`src/rtl/mem_copy_engine_pkg.sv`:
```
// Shared types and constants for the memory copy/fill engine and its request port.
package mem_copy_engine_pkg;

   typedef enum logic [2:0] {
      StIdle,
      StCheck,
      StRdReq,
      StRdWait,
      StWrReq,
      StWrWait,
      StFin
   } state_e;

   typedef enum logic [1:0] {
      PhIdle,
      PhReq,
      PhRise,
      PhFall
   } phase_e;

   localparam logic [2:0] SignMaskWord = 3'b010;

   localparam logic [1:0] ErrOk      = 2'b00;
   localparam logic [1:0] ErrAlign   = 2'b01;
   localparam logic [1:0] ErrRange   = 2'b10;
   localparam logic [1:0] ErrTimeout = 2'b11;

   // Last byte address touched by a run; one bit wider than an address so it cannot wrap.
   // Only meaningful for len != 0.
   function automatic logic [14:0] last_addr(input logic [13:0] base, input logic [10:0] len);
      logic [10:0] span;
      span = len - 11'd1;
      return {1'b0, base} + {2'b00, span, 2'b00};
   endfunction

endpackage

```
`src/rtl/mem_copy_engine_mem_req_port.sv`:
```
// Single-outstanding memory request port: one-cycle strobe, address/data hold,
// stall rise/fall handshake and per-access timeout.
module mem_req_port
   import mem_copy_engine_pkg::*;
#(
   parameter int unsigned TIMEOUT_CYCLES = 15
) (
   input  logic        clk,
   input  logic        reset,
   input  logic        req_rd,
   input  logic        req_wr,
   input  logic [13:0] req_addr,
   input  logic [31:0] req_wdata,
   input  logic        clk_stall,
   output logic        memread,
   output logic        memwrite,
   output logic [13:0] addr,
   output logic [31:0] write_data,
   output logic [2:0]  sign_mask,
   output logic        ack,
   output logic        timeout
);

   // The stall may be high for at most TIMEOUT_CYCLES - 1 cycles; the cycle it would
   // reach TIMEOUT_CYCLES is the timeout cycle.
   localparam logic [15:0] StallLimit = 16'(TIMEOUT_CYCLES - 1);

   phase_e      phase;
   logic [15:0] stall_cnt;

   assign sign_mask = SignMaskWord;

   always_comb begin
      ack     = 1'b0;
      timeout = 1'b0;
      case (phase)
         PhRise: timeout = !clk_stall || (StallLimit == 16'd0);
         PhFall: begin
            ack     = !clk_stall;
            timeout = clk_stall && (stall_cnt == StallLimit);
         end
         default: ;
      endcase
   end

   always_ff @(posedge clk) begin
      if (reset) begin
         phase      <= PhIdle;
         memread    <= 1'b0;
         memwrite   <= 1'b0;
         addr       <= '0;
         write_data <= '0;
         stall_cnt  <= '0;
      end else begin
         case (phase)
            PhIdle: begin
               if (req_rd || req_wr) begin
                  memread    <= req_rd;
                  memwrite   <= req_wr && !req_rd;
                  addr       <= req_addr;
                  write_data <= req_wdata;
                  phase      <= PhReq;
               end
            end
            PhReq: begin
               memread  <= 1'b0;
               memwrite <= 1'b0;
               phase    <= PhRise;
            end
            PhRise: begin
               if (timeout) begin
                  phase <= PhIdle;
               end else begin
                  stall_cnt <= 16'd1;
                  phase     <= PhFall;
               end
            end
            PhFall: begin
               if (ack || timeout) begin
                  phase <= PhIdle;
               end else begin
                  stall_cnt <= stall_cnt + 16'd1;
               end
            end
            default: phase <= PhIdle;
         endcase
      end
   end

endmodule

```
`src/rtl/mem_copy_engine.sv`:
```
// Word copy / fill engine: validates a command, then moves len words in ascending
// order through a single-outstanding request port.
module mem_copy_engine
   import mem_copy_engine_pkg::*;
#(
   parameter int unsigned TIMEOUT_CYCLES = 15,
   parameter logic [13:0] MAX_ADDR       = 14'h1FFF
) (
   input  logic        clk,
   input  logic        reset,
   input  logic        start,
   input  logic        fill,
   input  logic [13:0] src_addr,
   input  logic [13:0] dst_addr,
   input  logic [10:0] len,
   input  logic [31:0] fill_value,
   output logic        busy,
   output logic        done,
   output logic [1:0]  err,
   output logic [13:0] addr,
   output logic [31:0] write_data,
   output logic        memread,
   output logic        memwrite,
   output logic [2:0]  sign_mask,
   input  logic [31:0] read_data,
   input  logic        clk_stall
);

   state_e      state;
   logic        fill_q;
   logic [13:0] src_q;
   logic [13:0] dst_q;
   logic [10:0] count_q;
   logic [31:0] fill_value_q;
   logic [31:0] data_q;

   logic        req_rd;
   logic        req_wr;
   logic [13:0] req_addr;
   logic [31:0] req_wdata;
   logic        ack;
   logic        timeout;
   logic        misaligned;
   logic        out_of_range;

   always_comb begin
      misaligned   = (dst_q[1:0] != 2'b00) || (!fill_q && (src_q[1:0] != 2'b00));
      out_of_range = 1'b0;
      if (count_q != 11'd0) begin
         out_of_range = (last_addr(dst_q, count_q) > {1'b0, MAX_ADDR}) ||
                        (!fill_q && (last_addr(src_q, count_q) > {1'b0, MAX_ADDR}));
      end
   end

   assign req_rd    = (state == StRdReq);
   assign req_wr    = (state == StWrReq);
   assign req_addr  = req_rd ? src_q : dst_q;
   assign req_wdata = fill_q ? fill_value_q : data_q;

   mem_req_port #(
      .TIMEOUT_CYCLES(TIMEOUT_CYCLES)
   ) u_port (
      .clk        (clk),
      .reset      (reset),
      .req_rd     (req_rd),
      .req_wr     (req_wr),
      .req_addr   (req_addr),
      .req_wdata  (req_wdata),
      .clk_stall  (clk_stall),
      .memread    (memread),
      .memwrite   (memwrite),
      .addr       (addr),
      .write_data (write_data),
      .sign_mask  (sign_mask),
      .ack        (ack),
      .timeout    (timeout)
   );

   always_ff @(posedge clk) begin
      if (reset) begin
         state        <= StIdle;
         busy         <= 1'b0;
         done         <= 1'b0;
         err          <= ErrOk;
         fill_q       <= 1'b0;
         src_q        <= '0;
         dst_q        <= '0;
         count_q      <= '0;
         fill_value_q <= '0;
         data_q       <= '0;
      end else begin
         done <= 1'b0;
         case (state)
            StIdle: begin
               if (start) begin
                  fill_q       <= fill;
                  src_q        <= src_addr;
                  dst_q        <= dst_addr;
                  count_q      <= len;
                  fill_value_q <= fill_value;
                  err          <= ErrOk;
                  busy         <= 1'b1;
                  state        <= StCheck;
               end
            end
            StCheck: begin
               // Alignment outranks the empty-run shortcut, which outranks the range check.
               if (misaligned || count_q == 11'd0 || out_of_range) begin
                  err   <= misaligned ? ErrAlign : (count_q == 11'd0) ? ErrOk : ErrRange;
                  busy  <= 1'b0;
                  done  <= 1'b1;
                  state <= StFin;
               end else begin
                  state <= fill_q ? StWrReq : StRdReq;
               end
            end
            StRdReq: state <= StRdWait;
            StRdWait: begin
               if (timeout) begin
                  err   <= ErrTimeout;
                  busy  <= 1'b0;
                  done  <= 1'b1;
                  state <= StFin;
               end else if (ack) begin
                  data_q <= read_data;
                  state  <= StWrReq;
               end
            end
            StWrReq: state <= StWrWait;
            StWrWait: begin
               if (timeout) begin
                  err   <= ErrTimeout;
                  busy  <= 1'b0;
                  done  <= 1'b1;
                  state <= StFin;
               end else if (ack) begin
                  src_q   <= src_q + 14'd4;
                  dst_q   <= dst_q + 14'd4;
                  count_q <= count_q - 11'd1;
                  if (count_q == 11'd1) begin
                     busy  <= 1'b0;
                     done  <= 1'b1;
                     state <= StFin;
                  end else begin
                     state <= fill_q ? StWrReq : StRdReq;
                  end
               end
            end
            StFin:   state <= StIdle;
            default: state <= StIdle;
         endcase
      end
   end

endmodule

```
`config.mk`:
```
export PLATFORM = ihp-sg13g2
export DESIGN_NAME = mem_copy_engine
export DESIGN_NICKNAME = d
export VERILOG_FILES = /design/src/rtl/mem_copy_engine_pkg.sv /design/src/rtl/mem_copy_engine_mem_req_port.sv /design/src/rtl/mem_copy_engine.sv
export SDC_FILE = /design/constraint.sdc
export NUM_CORES = 1
export LEC_CHECK = 0
export ABC_AREA = 0
export BUFFER_PORTS_ARGS = -buffer_cell sg13g2_buf_2
export CAP_MARGIN = 20
export CORE_ASPECT_RATIO = 1.5
export CORE_MARGIN = 18
export CORE_UTILIZATION = 55
export DETAILED_ROUTE_END_ITERATION = 10
export GPL_ROUTABILITY_DRIVEN = 0
export PLACE_DENSITY = 0.88
export REMOVE_ABC_BUFFERS = 1
export SYNTH_ARGS = -nofsm -noshare
export SYNTH_HDL_FRONTEND = slang
export SYNTH_SLANG_ARGS = --single-unit
```
`constraint.sdc`:
```
create_clock -name clk -period 3.05 [get_ports clk]
set_input_delay 0.1525 -clock clk [delete_from_list [all_inputs] [get_ports clk]]
set_output_delay 0.1525 -clock clk [all_outputs]
set_load 0.1 [all_outputs]
```
**Word level (Yosys, flattened, before mapping)**

Cells that the tools add are included.

- $add $sub $neg: 6
- Order comparisons: 2
- Equality and inequality tests: 23
- Multiplexer cells: 56
- Bitwise gates (word level): 1
- Reductions and logical operators: 35

Operator list:

| kind | number |
|---|---|
| $mux W14 | 7 |
| $pmux W14 S2 | 2 |
| $mux W11 | 3 |
| $mux W16 | 2 |
| $mux W32 | 1 |
| $pmux W16 S2 | 1 |
| $add A14 B13 Y15 | 2 |
| $gt A15 B13 Y1 const B | 2 |
| $add A14 B3 Y14 const B | 2 |
| $mux W3 | 8 |
| $pmux W11 S2 | 1 |
| $pmux W3 S6 | 1 |
| $add A16 B1 Y16 const B | 1 |
| $eq A16 B4 Y1 const B | 1 |
| $mux W2 | 8 |
| $mux W1 | 15 |
| $eq A11 B1 Y1 const B | 1 |
| $logic_not A11 Y1 | 1 |
| $reduce_bool A11 Y1 | 1 |
| $sub A11 B1 Y11 const B | 1 |
| $ne A2 B1 Y1 const B | 5 |
| $ne A2 B2 Y1 const B | 5 |
| $reduce_bool A2 Y1 | 5 |
| $reduce_and A3 Y1 | 3 |
| other kinds (24) | 44 |

- Register bits after elaboration: 177
- Input port bits: 108
- Output and inout bits: 55
- Logic and storage cells: 139

**Logic depth before layout (Yosys ltp)**

Gate-level depths: netlist of run 1.

- Depth in word-level cells: 9
- Mapped depth: 14
- Depth with buffers taken out: 9

**Hierarchy**

Synthesis of run 1 repeated with hierarchy kept, for this count alone.

- Cells, all modules: 1214
- Area total of the unflattened synthesis: 18138.8 µm²

By module, submodules not included:

| module | times used | cells each | area an instance (µm²) | sequential area each (µm²) |
|---|---|---|---|---|
| mem_copy_engine | 1 | 883 | 12561.4 | 5437.8 |
| mem_req_port | 1 | 331 | 5577.4 | 3233.3 |

**Least setup slack after synthesis of run 1**

OpenSTA, ideal clock, no wires.

- Kind: reg2reg
- Start: register count_q[2]
- End: register err[0]
- Arrival time: 1543 ps
- Path slack: 1386 ps
- Stages on the path, launching flop included: 13
- Clock period less this slack: 1664 ps
- Path through: dfrbpq_1 -> buf_16 -> or4_1 -> buf_4 -> or3_1 -> buf_4 -> nand3_1 -> nand3_1 -> or4_1 -> o21ai_1 -> a21oi_2 -> o21ai_1 -> nor2b_1

- Word-level cells in the longest chain between the ends: 9

RTL lines:

| element | RTL line | RTL |
|---|---|---|
| start: declaration | mem_copy_engine.sv:33 | `logic [10:0] count_q;` |
| start signal: assignment | mem_copy_engine.sv:99 | `count_q <= len;` |
| start signal: assignment | mem_copy_engine.sv:139 | `count_q <= count_q - 11'd1;` |
| $sub A11 B1 Y11 | mem_copy_engine_pkg.sv:32 | `span = len - 11'd1;` |
| $add A14 B13 Y15 | mem_copy_engine_pkg.sv:33 | `return {1'b0, base} + {2'b00, span, 2'b00};` |
| $gt A15 B13 Y1 | mem_copy_engine.sv:51 | `(!fill_q && (last_addr(src_q, count_q) > {1'b0, MAX_ADDR}));` |
| $logic_and A1 B1 Y1 | mem_copy_engine.sv:51 |  |
| $logic_or A1 B1 Y1 | mem_copy_engine.sv:50 | `out_of_range = (last_addr(dst_q, count_q) > {1'b0, MAX_ADDR}) \|\|` |
| $mux W1 | mem_copy_engine.sv:49 | `if (count_q != 11'd0) begin` |
| $logic_or A1 B1 Y1 * | mem_copy_engine.sv:108 | `if (misaligned \|\| count_q == 11'd0 \|\| out_of_range) begin` |
| $ne A2 B2 Y1 (no line) * | - |  |
| $reduce_and A4 Y1 (no line) * | - |  |
| end signal: assignment | mem_copy_engine.sv:101 | `err <= ErrOk;` |
| end signal: assignment | mem_copy_engine.sv:109 | `err <= misaligned ? ErrAlign : (count_q == 11'd0) ? ErrOk : ErrRange;` |
| end signal: assignment | mem_copy_engine.sv:120 | `err <= ErrTimeout;` |
| end: declaration | mem_copy_engine.sv:19 | `output logic [1:0] err,` |

Every way passes the cells marked *; elsewhere a longest branch is shown, timed or not.
A chain may end at the register's enable or synchronous reset.

**Worst setup path after layout of run 1**

- Start: register state[1]
- End: register u_port.write_data[15]

- Word-level cells in the longest chain between the ends: 3

RTL lines:

| element | RTL line | RTL |
|---|---|---|
| start: declaration | mem_copy_engine.sv:29 | `state_e state;` |
| start signal: assignment | mem_copy_engine.sv:81 | `state <= StIdle;` |
| start signal: assignment | mem_copy_engine.sv:103 | `state <= StCheck;` |
| start signal: assignment | mem_copy_engine.sv:112 | `state <= StFin;` |
| $eq A3 B2 Y1 or $eq A3 B3 Y1 (tied branches) | mem_copy_engine.sv:55, mem_copy_engine.sv:56 |  |
| $logic_or A1 B1 Y1 * | mem_copy_engine_mem_req_port.sv:57 | `if (req_rd \|\| req_wr) begin` |
| $reduce_and A2 Y1 (no line) * | - |  |
| end signal: assignment | mem_copy_engine_mem_req_port.sv:61 | `write_data <= req_wdata;` |
| end: declaration | mem_copy_engine_mem_req_port.sv:18 | `output logic [31:0] write_data,` |

Marks and branches as above.

==> results of run 1 <==
what timing repair did:
item,4_1_cts,5_1_grt
hold buffers,70,3
gates resized for setup,0,0
setup endpoints to repair,0,0
endpoints found under the hold margin,70,3
state kept, by name (all words and copies together), names as in the netlist:
name / cells
dst_q: 14
src_q: 14
u_port.addr: 14
count_q: 11
err: 2
u_port.stall_cnt: 16
fill_value_q: 32
u_port.write_data: 32
u_port.phase: 2
data_q: 32
state: 3
u_port.memread: 1
busy: 1
done: 1
fill_q: 1
u_port.memwrite: 1
layout make-up:
cell class / instances / area [µm²] / share of cell area [%]
clock inverters: 15 / 81.6 / 0.347
repair buffers: 361 / 3570 / 15.2
tie cells: 180 / 1310 / 5.56
clock buffers: 49 / 1500 / 6.40
multi-input cells: 905 / 8150 / 34.7
inverters: 38 / 209 / 0.888
flip-flops and latches: 177 / 8670 / 36.9
how the worst max path moves through the flow:
| stage | from | to | slack, ps | cells past startpoint |
|---|---|---|---|---|
| after floorplan | state[2] | u_port.addr[0] | -1870 | 7 |
| after global placement | state[2] | u_port.write_data[21] | 1150 | 10 |
| after detailed placement | state[1] | u_port.write_data[15] | 980 | 10 |
| after CTS | state[2] | u_port.write_data[15] | 950 | 10 |
| after global routing | state[2] | u_port.write_data[15] | 580 | 10 |
| final | state[1] | u_port.write_data[15] | 840 | 10 |
routing by layer:
metal	GRT usage, %	share of wire [%]	vias up
Metal5	0	0.12	-
Metal4	1.62	10	15
Metal3	16.2	37	632
Metal2	35.7	53	4760
Metal1	-	-	5121
worst min-delay path, stage by stage:
cell and delay [ps]:
sg13g2_buf_2 60, sg13g2_o21ai_1 90, sg13g2_a221oi_1 70
kinds of logic after synthesis:
family	Yosys count
other	2
multiplexers	8
AO/OA/AOI/OAI	348
buffers and inverters	173
flip-flops	177
AND/OR/NAND/NOR	531
XOR/XNOR	18
per-stage QoR:
stage	TNS, ps	setup slack (ps)	total power (µW)
final	0	843	9910
after global routing	0	578	10300
after CTS	0	951	9820
after detailed placement	0	984	7410
after global placement	0	1150	7310
after floorplan	-116040	-1870	6570
power by group:
| part | internal [µW] | switching [µW] |
|---|---|---|
| combinational | 974 | 2490 |
| clock | 1570 | 780 |
| sequential | 3830 | 260 |
| total | 6380 | 3530 |
cell usage in the layout (no fill, tap or decap), types with 38 or more instances in the layout:
cell type,count
sg13g2_a21oi_1,137
sg13g2_a22oi_1,43
sg13g2_buf_1,127
sg13g2_buf_2,161
sg13g2_dfrbpq_1,177
sg13g2_dlygate4sd3_1,73
sg13g2_inv_1,52
sg13g2_nand2_1,223
sg13g2_nor2_1,128
sg13g2_nor2b_1,38
sg13g2_o21ai_1,138
sg13g2_tiehi,178
==> results.md, run 1 <==
| Metric | This run |
|:---|:---|
| Reported max-cap violation count | 0 |
| Slowest library cell on the worst path | sg13g2_nor4_1 |
| Worst-case clock buffer depth | 3 |
| Die Height | 259 µm |
| Worst clock skew | 12.5 ps |
| Hold endpoint | dst_q[7] |
| Crit path kind | reg2reg |
| Fraction of layout cells with a size suffix above 1 | 12.7% |
| Largest fanout of any net on the critical path | 8 |
| Area of the die | 47,800 µm² |
| Status | finished with violations |
| Crit path launch type | flip-flop |
| Synth-to-Final Area Change | 29.0% |
| Ordered list of cells on the worst path | inv_1, nor2_1, nor2_1, nor4_1, buf_2, buf_1, buf_1, nand2_1, o21ai_1, nor2_1 |
| Worst r2r src | state[1] |
| # clock sinks | 177 |
| Minimum setup slack among reg-to-reg paths | 840 ps |
| Synthesized flop and latch total | 177 |
| CTS root buffer | sg13g2_buf_8 |
| HPWL after detailed placement | 31,400 µm |
| Hold WC Path Type | in2reg |
| Min-Delay Path Depth | 3 |
| Placed inst area | 20,700 µm² |
| Fraction of synthesized cell area in xor and xnor cells | 1.43% |
| Effective utilization at floorplan | 56.0% |
| Final Max Tran Viols | 0 |
| Number of endpoints with negative hold slack in the final report | 0 |
| Cell family contributing the most delay on the critical path | simple AND/OR/NAND/NOR gates |
| Buffers plus inverters on the worst setup path | 4 |
| Port Buffer Count | 159 |
| Ports placed on the boundary | 163 |
| Horiz. Die Dim | 185 µm |
| Synth cell types | 38 |
| Prevailing post-synth register cell | sg13g2_dfrbpq_1 |
| ANT nets after route | 0 |
| Multiplexer share of the synthesized area | 0.797% |
| Share of the synthesized area in compound gates (AO/OA/AOI/OAI) | 18.5% |
| Gate Count Post-Synth | 1,257 |
| Total CTS buffers | 49 |
| Count of cells along the worst register-to-register path | 10 |
| Mapped cell area | 18,200 µm² |
| Required arrival time at the worst endpoint | 3300 ps |
| Initial antenna violation count | 0 |
| Area of all placed cells without fillers | 23,500 µm² |
| Remaining routing DRC violations | 0 |
| Instance count after placement with tap cells included | 1,588 |
| Maximum clock frequency | 453 MHz |
| Overall Global Routing Usage | 12.8% |
| Share of the cycle needed by the critical path after routing | 72.4% |
| PD cells | 422 nW/µm² |
| Detailed-routed wire length on Metal4 | 4540 µm |
| Final routed wirelength across all metal layers | 45,300 µm |
| Top-count cell post-synth | sg13g2_nand2_1 |
| Global-route wire length before repair | 69,600 µm |
| Number of placement rows | 58 |
| Area of the placeable core | 32,500 µm² |
| Layout fillers | 1,455 |
| Endpoint arrival time on the critical path | 2450 ps |
| Synthesis warning total | 1 |
| Leak | 0.724 µW |
| Remaining max-slew budget at the tightest pin | 62.7% |
| Hold Startpoint | dst_addr[7] |
| Metal2 layer wirelength in the final routing | 23,900 µm |
| Post-synthesis sequential area ratio | 47.6% |
| Area fraction in and, or, nand and nor cells after synthesis | 24.0% |
| Dominant combinational cell family by area after synthesis | simple AND/OR/NAND/NOR gates |
| Post-Synthesis Mean Instance Area | 14.5 µm² |
| Number of H-tree levels | 5 |
| Final global-route overflow total | 0 |
| Worst stage delay on the critical path | 480 ps |
| Hold slack | 43.1 ps |
| Most repeated library cell on the critical path | sg13g2_nor2_1 |
| Vias after detailed routing | 10,500 |
| Initial drt markers | 1,133 |
| Violations in the final reports | fanout limit |
| Synth area leader | sg13g2_dfrbpq_1 |
| Insertion delay of the later-clocked pin in the worst-skew pair | 380 ps |
| Via count of the first global-routing pass | 9,865 |
| Most frequent cells after synthesis | sg13g2_nand2_1 (223), sg13g2_dfrbpq_1 (177), sg13g2_o21ai_1 (138), sg13g2_a21oi_1 (137), sg13g2_nor2_1 (128) |
| Capture instance of the worst register-to-register path | u_port.write_data[15] |
| Shortest period the worst path allows | 2210 ps |
| Crit end category | flip-flop |
| Final core occ | 72.3% |
| Largest net degree at the start of global routing | 17 |
| VDD IR max | 7160 µV |
| Actual slew at the worst max-slew pin | 934 ps |
| Clock-pin slew on the worst setup and hold paths | 30 ps |
| RSZ-0062 raised after global routing | false |
| Finished Layout Cells | 1,725 |
| Clock tree from TritonCTS | done |
| Taps Inserted | 0 |
| Wire length per cell after detailed routing | 26.3 µm |
| First-pass iteration count of the detailed router | 5 |
| Number of max-fanout violations in the final report | 1 |
| Number of buffers inserted by post-CTS setup repair | 0 |
| Antenna Cells | 0 |
| Synth top area cells | sg13g2_dfrbpq_1 (48%), sg13g2_nand2_1 (8.9%), sg13g2_o21ai_1 (6.9%), sg13g2_a21oi_1 (6.8%), sg13g2_nor2_1 (5.1%) |
| Top-area cell type share of the netlist area | 47.6% |
| Metal3 wirelength from detailed routing | 16,900 µm |
| Post-layout nets | 1,820 |
| Count of endpoints failing setup in the final report | 0 |
| Per-cell via count in the routed design | 6.10 |
Power figures use the tool's default switching activity.
==> run 2, diff against run 1 <==
==> constraint.sdc (replaced) <==
create_clock -name clk -period 2.3 [get_ports clk]
set_input_delay 0.115 -clock clk [delete_from_list [all_inputs] [get_ports clk]]
set_output_delay 0.115 -clock clk [all_outputs]
set_load 0.1 [all_outputs]
==> run 2 against run 1 <==
Compared with the run above:
- the flow still finishes with violations (fanout limit)
- sequential share of layout area shrank 0.29 points
- via count grew 2.8%
- cell count grew 0.81%
- clock-buffer cell count is the same
==> results.md, run 2 (synthesized netlist as in run 1, its figures left out) <==
| Metric | This run |
|:---|:---|
| Worst-case clock buffer depth | 3 |
| Overall Global Routing Usage | 13.0% |
| Crit end category | flip-flop |
| Count of endpoints failing setup in the final report | 0 |
| Actual slew at the worst max-slew pin | 468 ps |
| # clock sinks | 177 |
| Violations in the final reports | fanout limit |
| Hold WC Path Type | in2reg |
| Total CTS buffers | 49 |
| Reported max-cap violation count | 0 |
| Fraction of layout cells with a size suffix above 1 | 13.0% |
| Die Height | 259 µm |
| Via count of the first global-routing pass | 10,300 |
| Maximum clock frequency | 512 MHz |
| Final routed wirelength across all metal layers | 46,600 µm |
| Metal3 wirelength from detailed routing | 17,000 µm |
| Number of placement rows | 58 |
| # resized after CTS | 0 |
| Vias after detailed routing | 10,800 |
| Wire length per cell after detailed routing | 26.8 µm |
| Shortest period the worst path allows | 1950 ps |
| Metal2 layer wirelength in the final routing | 24,500 µm |
| Commonest cells after routing, fill and taps aside | sg13g2_nand2_1 (223), sg13g2_tiehi (178), sg13g2_dfrbpq_1 (177), sg13g2_buf_2 (166), sg13g2_o21ai_1 (138) |
| Layout fillers | 1,377 |
| Initial antenna violation count | 0 |
| Status | finished with violations |
| Endpoint arrival time on the critical path | 2180 ps |
| Leak | 0.733 µW |
| Detailed-routed wire length on Metal4 | 5020 µm |
| Antenna Cells | 0 |
| Initial drt markers | 984 |
| Required arrival time at the worst endpoint | 2530 ps |
| Relative contribution of sequential cells to total power | 40.9% |
| Final Max Tran Viols | 0 |
| Crit path launch type | flip-flop |
| Taps Inserted | 0 |
| Psw | 4740 µW |
| Global-route wire length before repair | 71,300 µm |
| Clock-pin slew on the worst setup and hold paths | 30 ps |
| Share of the cycle needed by the critical path after routing | 84.9% |
| VDD IR max | 13,700 µV |
| Crit path kind | reg2reg |
| Worst clock skew | 7.45 ps |
| RSZ-0062 raised after global routing | false |
| Clock power share | 23.6% |
| Largest net degree at the start of global routing | 17 |
| Insertion delay of the later-clocked pin in the worst-skew pair | 370 ps |
| Port Buffer Count | 159 |
| PD cells | 560 nW/µm² |
| Number of H-tree levels | 5 |
| Number of max-fanout violations in the final report | 1 |
| Ports placed on the boundary | 163 |
| Synth-to-Final Area Change | 30.0% |
| Largest regs | data_q (32), fill_value_q (32), u_port.write_data (32) |
| Horiz. Die Dim | 185 µm |
| Per-cell via count in the routed design | 6.22 |
| Post-layout nets | 1,834 |
| First-pass iteration count of the detailed router | 5 |
| HPWL after detailed placement | 31,000 µm |
| Hold slack | 48.0 ps |
| Internal cell power | 8510 µW |
| Number of endpoints with negative hold slack in the final report | 0 |
| Area of the placeable core | 32,500 µm² |
| Area of the die | 47,800 µm² |
| Uppermost layer routed | Metal5 |
| CTS root buffer | sg13g2_buf_8 |
| Largest fanout of any net on the critical path | 8 |
| Sw Share | 35.8% |
| Combined flip-flop and latch cell area | 8670 µm² |
| Proportion of power drawn by combinational gates | 35.4% |
| Remaining routing DRC violations | 0 |
| ANT nets after route | 0 |
| Clock tree from TritonCTS | done |
| Setup total negative slack | 0 ps |
| Multi-input gate area | 8150 µm² |
| Most common library cell in the layout ignoring fill and taps | sg13g2_nand2_1 |
| Effective utilization at floorplan | 56.0% |
| Final global-route overflow total | 0 |
| Remaining max-slew budget at the tightest pin | 81.3% |
==> run 2: changes by cell type in the layout (fill, tap and decap cells not counted), sizes merged <==
| cell | previous run | this run |
|---|---|---|
| dlygate4sd3 | 73 | 78 |
| buf | 337 | 346 |
==> run 2: final cells by class <==
| cell class | count | area share (%) |
|---|---|---|
| tie cells | 180 | 5.52 |
| inverters | 38 | 0.881 |
| repair buffers | 375 | 15.9 |
| flip-flops and latches | 177 | 36.6 |
| clock inverters | 15 | 0.345 |
| clock buffers | 49 | 6.35 |
| multi-input cells | 905 | 34.4 |
==> run 2: layer usage <==
layer   track usage, %  up-vias
Metal1               -     5145
Metal2            36.1     4935
Metal3            16.5      732
Metal4            1.78        9
Metal5               0        -
==> run 2: final timing paths <==
path | slack (ps) | cells past startpoint | start | end
hold / removal | 50 | 5 | src_addr[3] | src_q[3]
hold reg to reg | 290 | 2 | data_q[30] | data_q[30]
setup / recovery | 350 | 10 | count_q[0] | state[2]
setup reg to reg | 350 | 10 | count_q[0] | state[2]
==> run 2: what timing repair did <==
item	4_1_cts	5_1_grt
hold endpoints to repair	79	0
hold buffers	78	0
setup buffers	0	0
==> run 2: critical path, cell delays in order, from the launching register on <==
cell             delay, ps
sg13g2_dfrbpq_1        220
sg13g2_nor4_2          200
sg13g2_buf_1           220
sg13g2_nand3_1         220
sg13g2_a221oi_1        240
sg13g2_nand4_1         130
sg13g2_a21oi_1         110
sg13g2_o21ai_1         120
sg13g2_a21oi_2         160
sg13g2_nor2_2           60
sg13g2_a221oi_1        140
==> run 2: power groups by stage <==
stage | logic (µW) | clock network [µW] | registers (µW)
floorplan | 1850 | 0 | 6280
global route | 5030 | 3280 | 5480
CTS | 4570 | 3120 | 5400
global placement | 4360 | 0 | 5410
finish | 4700 | 3130 | 5420
detailed placement | 4440 | 0 | 5430
==> run 2: through the flow <==
step / cells / cell area, µm² / power, µW / utilization [%] / worst slack, ps
after global routing: 1739 / 23700 / 13800 / 72.8 / 160
after CTS: 1739 / 23700 / 13100 / 72.8 / 376
final: 1739 / 23700 / 13300 / 72.8 / 348
after global placement: 1597 / 20800 / 9770 / 64.0 / 494
after floorplan: 1300 / 18300 / 8130 / - / -2620
after detailed placement: 1597 / 20800 / 9870 / 64.0 / 403
